<file path="src/rtl/seg7_pkg.sv">
// rtl/seg7_pkg.sv - shared constants for the six-digit seven-segment scanner
// Segment vectors are ordered {g,f,e,d,c,b,a} and are active-low.
package seg7_pkg;

    localparam int NUM_DIGITS = 6;

    localparam logic [6:0] SEG_BLANK = 7'b1111111;
    localparam logic [6:0] SEG_DASH  = 7'b0111111;

    localparam logic [6:0] SEG_TABLE [0:9] = '{
        7'b1000000,  // 0
        7'b1111001,  // 1
        7'b0100100,  // 2
        7'b0110000,  // 3
        7'b0011001,  // 4
        7'b0010010,  // 5
        7'b0000010,  // 6
        7'b1111000,  // 7
        7'b0000000,  // 8
        7'b0010000   // 9
    };

endpackage

</file>
<file path="src/rtl/bcd_to_seg7.sv">
// rtl/bcd_to_seg7.sv - combinational BCD to active-low seven-segment decoder
// Ports:
//   bcd - 4-bit BCD digit; codes 10-15 are not valid digits
//   seg - {g,f,e,d,c,b,a}, active-low; invalid codes show a dash
module bcd_to_seg7
    import seg7_pkg::*;
(
    input  logic [3:0] bcd,
    output logic [6:0] seg
);

    always_comb begin
        seg = SEG_DASH;
        if (bcd <= 4'd9) begin
            seg = SEG_TABLE[bcd];
        end
    end

endmodule

</file>
<file path="src/rtl/bcd_display_scanner.sv">
// rtl/bcd_display_scanner.sv - multiplexed six-digit seven-segment scanner with anti-tearing shadow
// Ports:
//   clk, rst_n            - clock, asynchronous active-low reset
//   s1,s2,m1,m2,h1,h2     - BCD time digits (slot 0 = s1 ... slot 5 = h2)
//   load                  - capture the six digits into the shadow register
//   colon_en              - enables the separator dots on slots 2 and 4
//   seg, dp               - active-low segments {g,f,e,d,c,b,a} and decimal point
//   an                    - active-low one-hot digit enables
//   frame_done            - one-cycle pulse after the scan wraps from slot 5 to slot 0
module bcd_display_scanner
    import seg7_pkg::*;
#(
    parameter int SCAN_DIV      = 50000,
    parameter bit BLANK_LEADING = 1'b1
) (
    input  logic       clk,
    input  logic       rst_n,
    input  logic [3:0] s1,
    input  logic [3:0] s2,
    input  logic [3:0] m1,
    input  logic [3:0] m2,
    input  logic [3:0] h1,
    input  logic [3:0] h2,
    input  logic       load,
    input  logic       colon_en,
    output logic [6:0] seg,
    output logic       dp,
    output logic [5:0] an,
    output logic       frame_done
);

    localparam int CNT_W = (SCAN_DIV > 2) ? $clog2(SCAN_DIV) : 1;

    logic [CNT_W-1:0] cnt;
    logic [2:0]       idx;       // slot that the next tick will display
    logic [2:0]       slot;      // slot currently on the display
    logic             blank_q;   // high during the ghost-blanking cycle
    logic [3:0]       shadow [NUM_DIGITS];
    logic [3:0]       active [NUM_DIGITS];

    logic       tick;
    logic       wrap;
    logic [3:0] cur_digit;
    logic [6:0] dec_seg;

    assign tick      = (cnt == CNT_W'(SCAN_DIV - 1));
    assign wrap      = tick && (idx == 3'(NUM_DIGITS - 1));
    assign cur_digit = active[idx];

    bcd_to_seg7 u_dec (
        .bcd (cur_digit),
        .seg (dec_seg)
    );

    // seg/dp are registered on the tick edge from the pre-copy active value,
    // so h2 of the ending frame is still shown from the old snapshot while
    // the new snapshot is taken for the frame that starts at slot 0.
    always_ff @(posedge clk or negedge rst_n) begin
        if (!rst_n) begin
            cnt        <= '0;
            idx        <= '0;
            slot       <= '0;
            blank_q    <= 1'b0;
            seg        <= SEG_BLANK;
            dp         <= 1'b1;
            an         <= 6'b111111;
            frame_done <= 1'b0;
            for (int i = 0; i < NUM_DIGITS; i++) begin
                shadow[i] <= '0;
                active[i] <= '0;
            end
        end else begin
            frame_done <= wrap;
            cnt        <= tick ? '0 : cnt + CNT_W'(1);

            if (load) begin
                shadow[0] <= s1;
                shadow[1] <= s2;
                shadow[2] <= m1;
                shadow[3] <= m2;
                shadow[4] <= h1;
                shadow[5] <= h2;
            end

            if (wrap) begin
                for (int i = 0; i < NUM_DIGITS; i++) begin
                    active[i] <= shadow[i];
                end
            end

            if (tick) begin
                idx     <= wrap ? 3'd0 : idx + 3'd1;
                slot    <= idx;
                blank_q <= 1'b1;
                an      <= 6'b111111;
                if (BLANK_LEADING && (idx == 3'd5) && (cur_digit == 4'd0)) begin
                    seg <= SEG_BLANK;
                end else begin
                    seg <= dec_seg;
                end
                dp <= ~(colon_en && ((idx == 3'd2) || (idx == 3'd4)));
            end else begin
                blank_q <= 1'b0;
                if (blank_q) begin
                    an <= ~(6'd1 << slot);
                end
            end
        end
    end

endmodule
</file>
<file path="config.mk">
export PLATFORM = asap7
export DESIGN_NAME = bcd_display_scanner
export DESIGN_NICKNAME = d
export VERILOG_FILES = /design/src/rtl/seg7_pkg.sv /design/src/rtl/bcd_to_seg7.sv /design/src/rtl/bcd_display_scanner.sv
export SDC_FILE = /design/constraint.sdc
export NUM_CORES = 1
export LEC_CHECK = 0
export ABC_AREA = 1
export BUFFER_PORTS_ARGS = -buffer_cell BUFx4_ASAP7_75t_R
export CAP_MARGIN = 20
export CORE_ASPECT_RATIO = 1.1
export CORE_UTILIZATION = 35
export CORNER = BC
export DETAILED_ROUTE_END_ITERATION = 10
export HOLD_SLACK_MARGIN = 8.0
export PLACE_DENSITY = 0.55
export SLEW_MARGIN = 20
export SYNTH_ARGS = -nofsm -noshare
export SYNTH_HDL_FRONTEND = slang
export SYNTH_SLANG_ARGS = --single-unit
</file>
<file path="constraint.sdc">
# times in ps, capacitances in fF
create_clock -name clk -period 210 [get_ports clk]
set_clock_uncertainty 15 [all_clocks]
set_input_delay 42 -clock clk [delete_from_list [all_inputs] [get_ports clk]]
set_output_delay 42 -clock clk [all_outputs]
set_load 10 [all_outputs]
</file>
<file path="asap7_excerpts/config.mk">
# Some lines of asap7/config.mk
# The design's config.mk overrides what is set with ?=.
export DONT_USE_CELLS          = *x1p*_ASAP7* *xp*_ASAP7*
export DONT_USE_CELLS          += SDF* ICG*
export PLACE_DENSITY ?= 0.60
export MIN_ROUTING_LAYER       ?= M2
export MIN_CLK_ROUTING_LAYER   ?= M4
export MAX_ROUTING_LAYER       ?= M7
</file>
<file path="asap7_excerpts/tech.lef">
# Some lines of asap7/lef/asap7_tech_1x_201209.lef
LAYER M1
  TYPE ROUTING ;
  DIRECTION VERTICAL ;
  PITCH 0.036 ;
  WIDTH 0.018 ;
END M1
LAYER M2
  TYPE ROUTING ;
  DIRECTION HORIZONTAL ;
  WIDTH 0.018 ;
  PITCH 0.045 0.036 ;
END M2
LAYER M3
  TYPE ROUTING ;
  DIRECTION VERTICAL ;
  PITCH 0.036 ;
  WIDTH 0.018 ;
END M3
LAYER M4
  TYPE ROUTING ;
  DIRECTION HORIZONTAL ;
  PITCH 0.048 ;
  WIDTH 0.024 ;
END M4
LAYER M5
  TYPE ROUTING ;
  DIRECTION VERTICAL ;
  PITCH 0.048 ;
  WIDTH 0.024 ;
END M5
LAYER M6
  TYPE ROUTING ;
  DIRECTION HORIZONTAL ;
  PITCH 0.064 ;
  WIDTH 0.032 ;
END M6
LAYER M7
  TYPE ROUTING ;
  DIRECTION VERTICAL ;
  PITCH 0.064 ;
  WIDTH 0.032 ;
  TYPE ROUTING ;
  DIRECTION VERTICAL ;
END M7
# Some lines of asap7/lef/asap7sc7p5t_28_R_1x_220121a.lef
SITE asap7sc7p5t
  CLASS CORE ;
  SIZE 0.054 BY 0.270 ;
END asap7sc7p5t
</file>
<file path="asap7_excerpts/setRC.tcl">
# Some lines of asap7/setRC.tcl
# kohm/um and fF/um, for estimates until the routed wires are extracted.
set_layer_rc -layer M2 -resistance 4.62311E-02 -capacitance 1.84542E-01
set_layer_rc -layer M3 -resistance 3.63251E-02 -capacitance 1.53955E-01
set_layer_rc -layer M4 -resistance 2.03083E-02 -capacitance 1.89434E-01
set_layer_rc -layer M5 -resistance 1.93005E-02 -capacitance 1.71593E-01
set_layer_rc -layer M6 -resistance 1.18619E-02 -capacitance 1.76146E-01
set_layer_rc -layer M7 -resistance 1.25311E-02 -capacitance 1.47030E-01
set_wire_rc -signal -resistance 3.23151E-02 -capacitance 1.73323E-01
set_wire_rc -clock -resistance 5.13971E-02 -capacitance 1.44549E-01
</file>
<file path="asap7_excerpts/cells.lib">
/* Excerpt of the cell library that the flow read, with its values unchanged. Cells: for some kinds
   of gate, the type with the most instances after synthesis of the first run. It also covers part
   of the worst setup path after layout of the first run. Some of that path's arcs have their delay
   table, in full. Units and nominal conditions, the same in each file, are given once. Other cells,
   attributes and tables are omitted. */
/* asap7/lib/NLDM/asap7sc7p5t_AO_RVT_FF_nldm_211120.lib.gz */
library (asap7sc7p5t_AO_RVT_FF_nldm_211120) {
  delay_model : table_lookup;
  capacitive_load_unit (1,ff);
  leakage_power_unit : "1pW";
  time_unit : "1ps";
  voltage_unit : "1V";
  nom_temperature : 0;
  nom_voltage : 0.77;
  operating_conditions (PVT_0P77V_0C) {
    process : 1;
    temperature : 0;
    voltage : 0.77;
  }
  cell (AO21x1_ASAP7_75t_R) {
    area : 0.08748;
    leakage_power () {
      value : 82.0151;
    }
    pin (Y) {
      direction : output;
      function : "(A1 * A2) + (B)";
    }
    pin (A1) {
      direction : input;
      capacitance : 0.620008;
      rise_capacitance : 0.620008;
      fall_capacitance : 0.611597;
    }
    pin (A2) {
      direction : input;
      capacitance : 0.634173;
      rise_capacitance : 0.634173;
      fall_capacitance : 0.634001;
    }
    pin (B) {
      direction : input;
      capacitance : 0.634463;
      rise_capacitance : 0.626818;
      fall_capacitance : 0.634463;
    }
  }
}
/* asap7/lib/NLDM/asap7sc7p5t_INVBUF_RVT_FF_nldm_220122.lib.gz */
library (asap7sc7p5t_INVBUF_RVT_FF_nldm_211120) {
  lu_table_template (delay_template_7x7_x1) {
    variable_1 : input_net_transition;
    variable_2 : total_output_net_capacitance;
  }
  cell (BUFx6f_ASAP7_75t_R) {
    area : 0.1458;
    pin (Y) {
      direction : output;
      function : "A";
      timing () {
        related_pin : "A";
        timing_sense : positive_unate;
        timing_type : combinational;
        cell_fall (delay_template_7x7_x1) {
          index_1 ("5, 10, 20, 40, 80, 160, 320");
          index_2 ("2.88, 5.76, 11.52, 23.04, 46.08, 92.16, 184.32");
          values ( \
            "11.6621, 13.293, 16.0337, 20.8956, 30.1405, 48.369, 84.7359", \
            "13.3651, 14.9841, 17.745, 22.5971, 31.841, 50.0699, 86.4332", \
            "16.4406, 18.0847, 20.795, 25.6444, 34.9128, 53.1437, 89.5148", \
            "20.8547, 22.59, 25.426, 30.38, 39.6808, 57.9089, 94.2168", \
            "27.0463, 28.9333, 31.9833, 37.1106, 46.4456, 64.7215, 101.006", \
            "35.7222, 37.8226, 41.1084, 46.4533, 55.8543, 74.0139, 110.301", \
            "48.2373, 50.5824, 54.2681, 60.1279, 69.7688, 87.9994, 124.265" \
          );
        }
      }
    }
    pin (A) {
      direction : input;
      capacitance : 1.33316;
      rise_capacitance : 1.33316;
      fall_capacitance : 1.32962;
    }
  }
  cell (INVx1_ASAP7_75t_R) {
    area : 0.04374;
    leakage_power () {
      value : 32.6162;
    }
    pin (Y) {
      direction : output;
      function : "!A";
    }
    pin (A) {
      direction : input;
      capacitance : 0.683716;
      rise_capacitance : 0.683678;
      fall_capacitance : 0.683716;
    }
  }
}
/* asap7/lib/NLDM/asap7sc7p5t_OA_RVT_FF_nldm_211120.lib.gz */
library (asap7sc7p5t_OA_RVT_FF_nldm_211120) {
  cell (OAI21x1_ASAP7_75t_R) {
    area : 0.11664;
    leakage_power () {
      value : 91.5746;
    }
    pin (Y) {
      direction : output;
      function : "(!A1 * !A2) + (!B)";
    }
    pin (A1) {
      direction : input;
      capacitance : 1.23921;
      rise_capacitance : 1.23921;
      fall_capacitance : 1.22492;
    }
    pin (A2) {
      direction : input;
      capacitance : 1.07892;
      rise_capacitance : 1.07761;
      fall_capacitance : 1.07892;
    }
    pin (B) {
      direction : input;
      capacitance : 1.37889;
      rise_capacitance : 1.37827;
      fall_capacitance : 1.37889;
    }
  }
}
/* asap7/lib/NLDM/asap7sc7p5t_SIMPLE_RVT_FF_nldm_211120.lib.gz */
library (asap7sc7p5t_SIMPLE_RVT_FF_nldm_250407) {
  lu_table_template (delay_template_7x7) {
    variable_1 : input_net_transition;
    variable_2 : total_output_net_capacitance;
  }
  cell (NAND2x2_ASAP7_75t_R) {
    area : 0.1458;
    pin (Y) {
      direction : output;
      function : "(!A) + (!B)";
      timing () {
        related_pin : "B";
        timing_sense : negative_unate;
        timing_type : combinational;
        cell_rise (delay_template_7x7) {
          index_1 ("5, 10, 20, 40, 80, 160, 320");
          index_2 ("1.44, 2.88, 5.76, 11.52, 23.04, 46.08, 92.16");
          values ( \
            "6.34255, 8.44249, 12.4331, 20.1678, 35.4578, 65.9191, 126.773", \
            "7.92297, 10.0419, 14.0515, 21.8378, 37.182, 67.673, 128.519", \
            "10.1703, 12.9648, 17.418, 25.23, 40.6147, 71.1516, 132.055", \
            "13.4707, 17.103, 22.9483, 32.1045, 47.5638, 78.1597, 139.102", \
            "18.4065, 23.1983, 30.8732, 42.9056, 61.3501, 92.3147, 153.208", \
            "26.0384, 32.2279, 42.4121, 58.3301, 82.613, 119.963, 181.664", \
            "38.362, 46.5426, 59.8287, 80.7345, 113.105, 162.384, 237.035" \
          );
        }
      }
    }
    pin (A) {
      direction : input;
      capacitance : 2.09909;
      rise_capacitance : 2.09909;
      fall_capacitance : 2.03619;
    }
    pin (B) {
      direction : input;
      capacitance : 2.22176;
      rise_capacitance : 2.21795;
      fall_capacitance : 2.22176;
    }
  }
  cell (NOR2x1_ASAP7_75t_R) {
    area : 0.08748;
    cell_leakage_power : 45.8729;
    leakage_power () {
      value : 45.8729;
    }
    pin (Y) {
      direction : output;
      function : "(!A * !B)";
      timing () {
        related_pin : "A";
        timing_sense : negative_unate;
        timing_type : combinational;
        cell_rise (delay_template_7x7) {
          index_1 ("5, 10, 20, 40, 80, 160, 320");
          index_2 ("0.72, 1.44, 2.88, 5.76, 11.52, 23.04, 46.08");
          values ( \
            "6.86443, 8.7756, 12.5136, 19.903, 34.6269, 64.0376, 122.84", \
            "8.09743, 10.0696, 13.8263, 21.2394, 35.9857, 65.4102, 124.214", \
            "9.68593, 12.0373, 16.2116, 23.694, 38.4751, 67.9067, 126.715", \
            "11.8207, 14.7139, 19.708, 28.227, 43.2802, 72.8003, 131.671", \
            "14.3046, 18.1744, 24.5239, 34.8944, 52.2046, 82.3969, 141.324", \
            "17.0951, 22.3245, 30.7872, 44.084, 65.2124, 100.05, 160.623", \
            "20.6172, 27.5904, 38.7637, 56.2782, 83.3718, 126.063, 195.986" \
          );
        }
      }
    }
    pin (A) {
      direction : input;
      capacitance : 1.08944;
      rise_capacitance : 1.05275;
      fall_capacitance : 1.08944;
    }
    pin (B) {
      direction : input;
      capacitance : 1.10419;
      rise_capacitance : 1.10419;
      fall_capacitance : 1.10223;
    }
  }
}
/* asap7/lib/NLDM/asap7sc7p5t_SEQ_RVT_FF_nldm_220123.lib */
library (asap7sc7p5t_SEQ_RVT_FF_nldm_220123) {
  cell (DFFASRHQNx1_ASAP7_75t_R) {
    area : 0.37908;
    leakage_power () {
      value : 190.671;
    }
    pin (QN) {
      direction : output;
      function : "IQN";
    }
    pin (CLK) {
      direction : input;
      capacitance : 0.503152;
      rise_capacitance : 0.503152;
      fall_capacitance : 0.502958;
    }
    pin (D) {
      direction : input;
      capacitance : 0.623429;
      rise_capacitance : 0.623429;
      fall_capacitance : 0.620511;
    }
    pin (RESETN) {
      direction : input;
      capacitance : 0.802909;
      rise_capacitance : 0.802909;
      fall_capacitance : 0.800303;
    }
    pin (SETN) {
      direction : input;
      capacitance : 1.16446;
      rise_capacitance : 1.16211;
      fall_capacitance : 1.16446;
    }
    ff (IQN,IQNN) {
      clear : "!SETN";
      clocked_on : "CLK";
      next_state : "!D";
      preset : "!RESETN";
    }
  }
}
</file>
# == Use of the excerpt's cells after synthesis of the first run ==
# synth_cells_by_type
cell,count,total_area_um2
DFFASRHQNx1,86,32.601
NOR2x1,64,5.599
AO21x1,59,5.161
INVx1,54,2.362
OAI21x1,41,4.782
NAND2x2,5,0.729
BUFx6f,4,0.583
types not in the excerpt (23),140,15.017
total,453,66.835

# == Worst setup path after layout of the first run, arc by arc ==
# With extracted wires. A load is pins plus wire; the timer also models wire resistance, so a delay can differ from the table's value at that load.
# layout_launch
kind,reg2reg
launch_clock_arrival_ps,49.5
# layout_path_arcs
cell,pins,edge_in_out,input_wire_delay_ps,input_slew_ps,load_cap_fF,cell_delay_ps
DFFASRHQNx1,CLK to QN,rise to fall,0.0,21.9,4.82,57.8
BUFx6f,A to Y,fall to fall,0.3,38.3,11.51,24.4
NOR2x1,A to Y,fall to rise,1.0,15.2,2.10,12.9
INVx1,A to Y,rise to fall,0.1,19.1,1.13,8.8
AOI21x1,A2 to Y,fall to rise,0.0,10.4,1.26,10.2
OAI21x1,A2 to Y,rise to fall,0.2,17.7,1.13,9.0
NAND2x1,A to Y,fall to rise,0.1,13.7,3.48,18.0
OAI21x1,A1 to Y,rise to fall,0.4,26.7,2.34,12.3
NAND2x2,B to Y,fall to rise,0.2,20.7,2.09,11.5
NOR2x2,A to Y,rise to fall,0.2,12.8,7.19,16.0
AOI21x1,A2 to Y,fall to rise,1.0,23.8,0.83,11.4
# layout_capture
t_arrival_ps,245.4
required_ps,230.1
path_slack_ps,-15.3

==> flow_metrics.tcl, run 1 <==
set metrics [dict create \
    p_leak_nw 51.8 \
    firstDrtPassIters 2 \
    place.gp.congestion 0.549 \
    drive_gt1_share_pct 34.9 \
    critical_path_class "flop to flop" \
    required_ps 230 \
    final-setup-viol-count 38 \
    grt_pass1_wl_um 2030 \
    fillCellCount 1014 \
    synth_ff_type "DFFASRHQNx1" \
    avgViaCountPerCell 5.53 \
    max_cap_viol_count 0 \
    wirelength_um 1210 \
    dr_wl_m3_um 611 \
    yosys-top-cells-area "DFFASRHQNx1 (49%), NOR2x1 (8.4%), AO21x1 (7.7%)" \
    first_iter_violations 49 \
    syn-cell-area_sq_um 66.8 \
    die_y_um 16.5 \
    grt_max_degree 49 \
    clk_latency_ps 50 \
    setup_slack_ps -15.3 \
    cpLargestDelayFamily "simple AND/OR/NAND/NOR gates" \
    dieArea_sq_um 250 \
    root_buffer "BUFx4" \
    fmax_mhz 4440 \
    drtAntennaViolNets 0 \
    row_count 53 \
    async_flop_share_pct 100 \
    peakVddDrop_v 0.00432 \
    io_buffers 42 \
    min_path_type "input port to asynchronous set/reset pin" \
    fin_crit_ps 225 \
    violations "negative setup slack" \
    core_region_area_sq_um 188 \
    die_w_um 15.2 \
    slew_headroom_pct 73.4 \
    tightest_slew_ps 85.2 \
    final_core_util_pct 47.8 \
    area_delta_synth_final_pct 34.4 \
    rsz0062_at_grt "yes" \
    powerDensity_nw_per_um2 10200 \
    crit_chain "BUFx6f, NOR2x1, INVx1, AOI21x1, OAI21x1, NAND2x1, OAI21x1, NAND2x2, NOR2x2, AOI21x1" \
    initial_core_util_pct 35.6 \
    cp-end-kind "flop" \
    synth_area_leader_cell "DFFASRHQNx1" \
    totalNegativeSetupSlack_ps -216 \
    dpl.hpwl_um 877 \
    dr_wl_m4_um 68 \
    hold_viol 0 \
    cts.clk_slew.worst_paths_ps 22 \
    final_max_slew_viol_count 0 \
    synth_seq_area_share_pct 48.8 \
    htreeDepth 3 \
    synthDistinctLibCells 30 \
    cp_max_fo 7 \
    yosys_warnings 1 \
    grt_pass1_vias 4403 \
    cp_slowest_cell "DFFASRHQNx1" \
    vias 4501 \
    synth_cells 453 \
    cts_buffers 9 \
    post_drt_wl_per_cell_um 1.48 \
    cp_data_arrival_time_ps 245 \
    synth.top_cell.area_share_pct 48.8 \
    worst-path-buf-inv 2 \
    ys_seq_elements 86 \
    ioPinCount 43 \
    slowest_delay_ps 58 \
    cts_max_path_buffers 2 \
    fin_nets 731 \
    worstSetupStartpointType "flop" \
    drc 0 \
    clock_sink_count 86 \
    grt-ovfl-total 0 \
    cts_tree "done" \
    status "finished with violations" \
    track_usage_pct 6.25 \
    fin_crit_sh_pct 107 \
    antennaDiodeCount 0 \
    drt-m2-wl_um 497 \
    synth.avg_cell_area_sq_um 0.148 \
]
-- repair_timing --
action | 4_1_cts | 5_1_grt
pin swaps | 14 | 13
hold buffers | 53 | 0
endpoints found under the setup margin | 15 | 47
hold endpoints to repair | 57 | 0
gates resized for setup | 7 | 23
cloned | 0 | 4
setup buffers | 12 | 7
-- layout make-up --
cell class / count / area [sq um] / share of cell area (%)
Inverter: 60 / 2.87 / 3.20
Tie cell: 86 / 3.76 / 4.19
Tap cell: 106 / 3.09 / 3.44
Multi-Input combinational cell: 285 / 29.3 / 32.6
Clock inverter: 5 / 0.467 / 0.519
Clock buffer: 11 / 1.33 / 1.48
Sequential cell: 86 / 32.6 / 36.3
Timing Repair Buffer: 175 / 16.4 / 18.3
-- worst reg2reg max path, stage by stage, from the launching register on --
cell         delay (ps)
DFFASRHQNx1          58
BUFx6f               25
NOR2x1               14
INVx1                 9
AOI21x1              10
OAI21x1               9
NAND2x1              18
OAI21x1              13
NAND2x2              12
NOR2x2               16
AOI21x1              12
-- state kept, by name (all words and copies together), names as in the netlist --
| register | flops |
|---|---|
| active | 24 |
| shadow | 24 |
| cnt | 16 |
| seg | 7 |
| an | 6 |
| idx | 3 |
| slot | 3 |
| blank_q | 1 |
| dp | 1 |
| frame_done | 1 |
-- where the power goes --
part	switching [W]	leakage [nW]	internal [W]
sequential	0.0000157	9.04	0.000397
clock	0.000232	1.42	0.000173
combinational	0.0000489	41.4	0.0000489
total	0.000296	51.8	0.000619
-- path summary, 6_finish.rpt --
path / slack, ps / start / to / depth (start not counted)
min in group clk: 14 / h1[0] / shadow[4] / 4
min reg2reg: 21 / shadow[12] / active[12] / 1
max reg2reg: -15 / idx[0] / seg[5] / 10
min: 14 / rst_n / an[0] / 3
max in group asynchronous: 119 / rst_n / cnt[14] / 4
max: -15 / idx[0] / seg[5] / 10
-- kinds of logic (layout without fill, tap and decap cells) --
kind of cell	after synthesis	after routing	synth area share, %
simple gates	141	141	20.2
compound gates	135	135	20.9
flops	86	86	48.8
buf+inv	81	251	7.94
xor+xnor	9	9	2.16
other cells	1	86	0.0654
-- layer usage --
layer  vias up  share of wire, %  global-route usage (%)
M1        1862                 -                       -
M2        2496                41                    14.1
M3         118                51                    12.7
M4          25               5.6                    2.22
M5           0               2.2                    1.58
M6           0                 0                       0
M7           -                 0                       0
-- metrics by stage --
stage               power [W]  instances  instance area (sq um)  hold slack, ps  worst slack, ps
floorplan            0.000466        538                   70.6            1.21            -10.8
global placement     0.000501        725                   81.2            24.0            -11.0
detailed placement   0.000501        725                   81.2            24.1            -14.3
CTS                  0.000925        806                   88.5            11.7            -14.9
global route         0.000949        814                   89.8            12.4            -23.8
finish               0.000915        814                   89.8            13.6            -15.3
-- Yosys cell counts (2+ instances only) --
master and instances:
AND2x2 9, AND3x1 8, AND4x1 4, AND5x1 2, AO21x1 59, AOI21x1 24
BUFx12f 3, BUFx2 11, BUFx4f 2, BUFx6f 4, DFFASRHQNx1 86, INVx1 54
INVx2 4, NAND2x1 35, NAND2x2 5, NAND3x1 3, NOR2x1 64, NOR2x2 7
OA21x2 9, OAI21x1 41, OAI22x1 2, OR4x1 2, XOR2x2 8
-- layout by cell type, fill, tap and decap left out, types with 9 or more instances in the layout --
master,count
AND2x2,9
AO21x1,59
AOI21x1,24
BUFx2,53
BUFx3,58
BUFx4,51
BUFx6f,21
DFFASRHQNx1,86
INVx1,53
NAND2x1,34
NOR2x1,58
NOR2x2,13
OA21x2,9
OAI21x1,41
TIEHIx1,86
(Power assumes the default switching activity.)
==> inputs of run 2 (changes only) <==
--- a/config.mk
+++ b/config.mk
@@ -14,6 +14,7 @@
 export DETAILED_ROUTE_END_ITERATION = 10
 export HOLD_SLACK_MARGIN = 8.0
 export PLACE_DENSITY = 0.55
+export RECOVER_POWER = 25
 export SLEW_MARGIN = 20
 export SYNTH_ARGS = -nofsm -noshare
 export SYNTH_HDL_FRONTEND = slang
==> run 2 against run 1 <==
  * The run still ends with negative setup slack unresolved
  * Design area about the same
  * Flip-flop and latch count unchanged
  * Cell count unchanged
  * Global-route usage unchanged
  * Critical path depth unchanged
  * Clock power about the same
  * Total power about the same
  * Combinational power decreased by 0.7%
  * Core utilization about the same
==> flow_metrics.tcl, run 2 (synthesis results as in run 1) <==
set metrics [dict create \
    pre_cts_ws_ps -14.3 \
    htreeDepth 3 \
    fin_nets 731 \
    grt_pass1_wl_um 2030 \
    first_iter_violations 49 \
    slew_headroom_pct 68.0 \
    r2r_end "seg[5]" \
    hold_ws_ps 14.5 \
    dieArea_sq_um 250 \
    fmax_mhz 4440 \
    avgViaCountPerCell 5.52 \
    worstSetupStartpointType "flop" \
    violations "negative setup slack" \
    r2r_start "idx[0]" \
    mostFrequentLayoutCells "DFFASRHQNx1 (86), TIEHIx1 (86), AO21x1 (59)" \
    fin_crit_ps 225 \
    cp_data_arrival_time_ps 245 \
    powerDensity_nw_per_um2 10200 \
    cts_max_path_buffers 2 \
    post_drt_wl_per_cell_um 1.48 \
    drive_gt1_share_pct 34.9 \
    cp-end-kind "flop" \
    track_usage_pct 6.25 \
    wirelength_um 1210 \
    peakVddDrop_v 0.00432 \
    final-setup-viol-count 38 \
    cp-endpoint "seg[5]" \
    hold_viol 0 \
    reg_top3 "active: 24 flops, shadow: 24 flops, cnt: 16 flops" \
    tightest_slew_ps 102 \
    die_y_um 16.5 \
    core_region_area_sq_um 188 \
    p_leak_nw 51.7 \
    ioPinCount 43 \
    cts_tree "done" \
    cts.clk_slew.worst_paths_ps 24 \
    antennaDiodeCount 0 \
    clock_sink_count 86 \
    reg2reg_depth 10 \
    grt_max_degree 49 \
    rrSetupSlack_ps -15 \
    row_count 53 \
    io_buffers 42 \
    initial_core_util_pct 35.6 \
    final_max_slew_viol_count 0 \
    grt_pass1_vias 4403 \
    vias 4497 \
    critical_path_class "flop to flop" \
    root_buffer "BUFx4" \
    cts_buffers 9 \
    clk_latency_ps 50 \
    drc 0 \
    grt-ovfl-total 0 \
    required_ps 230 \
    die_w_um 15.2 \
    place.gp.congestion 0.549 \
    status "finished with violations" \
    fin_crit_sh_pct 107 \
    setup_slack_ps -15.3 \
    rsz0062_at_grt "yes" \
    max_cap_viol_count 0 \
    dpl.hpwl_um 877 \
    area_delta_synth_final_pct 34.3 \
    min_path_type "input port to flop" \
    cp-startpoint "idx[0]" \
    firstDrtPassIters 2 \
    cp_max_fo 7 \
    drtAntennaViolNets 0 \
]
-- run 2: cell count changes in the layout (fill, tap and decap cells not counted) --
cell,change
BUFx4,-1
BUFx3,-3
BUFx2,+4
-- run 2: how the worst min path moves through the flow --
stage / from / end / slack, ps / cells after the start
2_1_floorplan: rst_n / an[0] / 1 / 0
3_3_place_gp: shadow[13] / active[13] / 24 / 1
3_5_place_dp: shadow[12] / active[12] / 24 / 1
4_1_cts: rst_n / an[0] / 12 / 3
5_1_grt: h2[3] / shadow[3] / 13 / 4
6_report: h1[0] / shadow[4] / 14 / 4
-- run 2: where the power goes --
part	internal [W]	switching (W)	leakage [nW]
clock	0.000173	0.000232	1.42
combinational	0.0000483	0.0000489	41.3
sequential	0.000397	0.0000157	9.04
total	0.000618	0.000296	51.7
-- run 2: what timing repair did --
item,4_1_cts,5_1_grt
setup buffers,12,7
gates resized for setup,7,23
cloned,0,4
hold buffers,53,0
pin swaps,14,13
setup endpoints to repair,15,47
endpoints found under the hold margin,57,0
-- run 2: metal layers --
layer	track usage, %	routed length, um	up-vias
M4	2.22	68	25
M6	0	0	0
M7	0	0	-
M3	12.7	611	118
M1	-	-	1862
M5	1.58	27	0
M2	14.1	498	2492
-- run 2: worst max-delay path, stage by stage (launching register included) --
cell         delay, ps
DFFASRHQNx1         58
BUFx6f              24
NOR2x1              13
INVx1                9
AOI21x1             10
OAI21x1              9
NAND2x1             18
OAI21x1             12
NAND2x2             11
NOR2x2              16
AOI21x1             11
-- run 2: metrics by stage --
stage | utilization, % | total power (W) | TNS, ps | instance area (sq um) | cells
floorplan | - | 0.000466 | -69.4 | 70.6 | 538
global placement | 43.3 | 0.000501 | -79.9 | 81.2 | 725
detailed placement | 43.3 | 0.000501 | -105 | 81.2 | 725
CTS | 47.1 | 0.000925 | -230 | 88.5 | 806
global route | 47.8 | 0.000948 | -534 | 89.8 | 814
finish | 47.8 | 0.000915 | -218 | 89.8 | 814
-- run 2: area by class of cell --
type	instances	area (sq um)
fillers	1013	98.0
flip-flops and latches	86	32.6
multi-input cells	285	29.3
repair buffers	175	16.3
tie cells	86	3.76
well taps	106	3.09
inverters	60	2.87
clock buffers	11	1.33
clock inverters	5	0.467
==> inputs of run 3 (changes only) <==
--- a/config.mk
+++ b/config.mk
@@ -11,6 +11,7 @@
 export CORE_ASPECT_RATIO = 1.1
 export CORE_UTILIZATION = 35
 export CORNER = BC
+export CTS_BUF_LIST = BUFx4_ASAP7_75t_R BUFx8_ASAP7_75t_R BUFx16f_ASAP7_75t_R
 export DETAILED_ROUTE_END_ITERATION = 10
 export HOLD_SLACK_MARGIN = 8.0
 export PLACE_DENSITY = 0.55
==> run 3 against run 2 <==
  * The run still ends with negative setup slack unresolved
  * Fmax up 0.12%
  * Critical endpoint unchanged
  * Sequential share of layout area up 0.071 points
  * Largest power group unchanged
  * Sequential power about the same
  * Setup slack better by 0.26 ps
  * Non-clock buffer count unchanged
  * Routed wire length up 0.17%
  * Combinational power about the same
==> flow_metrics.tcl, run 3 (synthesis results as in run 1) <==
set metrics [dict create \
    pwr-share-seq_pct 46.6 \
    root_buffer "BUFx4" \
    wirelength_um 1210 \
    cts_buffers 9 \
    reg2reg_depth 10 \
    r2r_end "seg[5]" \
    slew_headroom_pct 68.3 \
    rrSetupSlack_ps -15 \
    powerDensity_nw_per_um2 9870 \
    finish.instance_area_sq_um 89.6 \
    drtAntennaViolNets 0 \
    die_w_um 15.2 \
    core_region_area_sq_um 188 \
    fin_crit_sh_pct 107 \
    status "finished with violations" \
    grt_max_degree 49 \
    peakVddDrop_v 0.00431 \
    power_switching_share_pct 33.5 \
    ioPinCount 43 \
    initial_core_util_pct 35.6 \
    required_ps 230 \
    cts.clk_slew.worst_paths_ps 24 \
    cts_tree "done" \
    fin_crit_ps 225 \
    grt_pass1_wl_um 2030 \
    r2r_start "idx[0]" \
    fmax_mhz 4440 \
    min_to "shadow[4]" \
    grt_pass1_vias 4401 \
    cts_max_path_buffers 2 \
    grt-ovfl-total 0 \
    rsz0062_at_grt "yes" \
    p_clk_share_pct 42.4 \
    tightest_slew_ps 101 \
    reg_top3 "active: 24 flops, shadow: 24 flops, cnt: 16 flops" \
    firstDrtPassIters 2 \
    hold_viol 0 \
    drive_gt1_share_pct 34.9 \
    clk_latency_ps 50 \
    combPwrFrac_pct 11.0 \
    totalNegativeSetupSlack_ps -207 \
    io_buffers 42 \
    antennaDiodeCount 0 \
    final_max_slew_viol_count 0 \
    htreeDepth 3 \
    violations "negative setup slack" \
    p_leak_nw 51.5 \
    hold_ws_ps 14.5 \
    row_count 53 \
    p_total_w 0.000884 \
    worstHoldStart "h1[0]" \
    post_drt_wl_per_cell_um 1.48 \
    cp_data_arrival_time_ps 245 \
    track_usage_pct 6.26 \
    dieArea_sq_um 250 \
    critical_path_class "flop to flop" \
    whs_path_depth 4 \
    area_delta_synth_final_pct 34.0 \
    worstSetupStartpointType "flop" \
    mostFrequentLayoutCells "DFFASRHQNx1 (86), TIEHIx1 (86), AO21x1 (59)" \
    first_iter_violations 48 \
    die_y_um 16.5 \
    avgViaCountPerCell 5.51 \
    pre_cts_ws_ps -14.3 \
    power_switching_w 0.000297 \
    setup_slack_ps -15.0 \
    p_int_w 0.000588 \
    vias 4486 \
    fin_nets 731 \
    cp_max_fo 7 \
    dpl-instance-area_sq_um 81.2 \
    max_cap_viol_count 0 \
    dpl.hpwl_um 877 \
    final-setup-viol-count 36 \
    place.gp.congestion 0.549 \
    clock_sink_count 86 \
    min_path_type "input port to flop" \
    drc 0 \
    cp-end-kind "flop" \
]
[run 3: cell count changes in the layout (fill, tap and decap cells not counted)]
cell	change
INVx2	+1
BUFx12	-1
[run 3: cell type report]
type / count / area [sq um]
fill: 1016 / 98.2
timing repair buffer: 175 / 16.3
inverter: 60 / 2.87
tap: 106 / 3.09
clock inverter: 6 / 0.525
sequential: 86 / 32.6
clock buffer: 10 / 1.09
tie: 86 / 3.76
multi-input combinational: 285 / 29.3
[run 3: critical path, cell delays in order, from the launching register on]
cell and delay [ps]:
DFFASRHQNx1 58, BUFx6f 24, NOR2x1 13, INVx1 9
AOI21x1 10, OAI21x1 9, NAND2x1 18, OAI21x1 12
NAND2x2 11, NOR2x2 16, AOI21x1 11
[run 3: worst max path at each step]
stage	from	endpoint	slack, ps	cells after the start
floorplan	idx[0]	seg[0]	-11	10
global placement	idx[0]	seg[0]	-11	10
detailed placement	idx[0]	seg[5]	-14	10
CTS	idx[0]	seg[5]	-15	10
global route	idx[0]	seg[5]	-24	11
finish	idx[0]	seg[5]	-15	10
[run 3: metal layers]
layer	GRT usage, %	up-vias	wire length, um
M7	0	-	0
M6	0	0	0
M5	1.58	0	27
M4	2.22	25	65
M3	12.6	112	615
M2	14.2	2487	500
M1	-	1862	-
[run 3: what timing repair did]
item,4_1_cts,5_1_grt
gates resized for setup,7,23
hold buffers,53,0
pin swaps,14,13
setup buffers,12,7
hold endpoints to repair,57,0
endpoints found under the setup margin,15,46
gates cloned,0,4
[run 3: power by group through the flow]
stage / registers [W] / clock network [W] / logic (W)
2_1_floorplan: 0.000423 / 0 / 0.0000426
4_1_cts: 0.000413 / 0.000384 / 0.0000979
6_report: 0.000412 / 0.000375 / 0.0000972
3_5_place_dp: 0.000425 / 0 / 0.0000764
5_1_grt: 0.000413 / 0.000402 / 0.000103
3_3_place_gp: 0.000425 / 0 / 0.0000758
[run 3: metrics by stage]
step,utilization [%],instances
2_1_floorplan,-,538
3_3_place_gp,43.3,725
3_5_place_dp,43.3,725
4_1_cts,47.0,806
5_1_grt,47.7,814
6_report,47.7,814
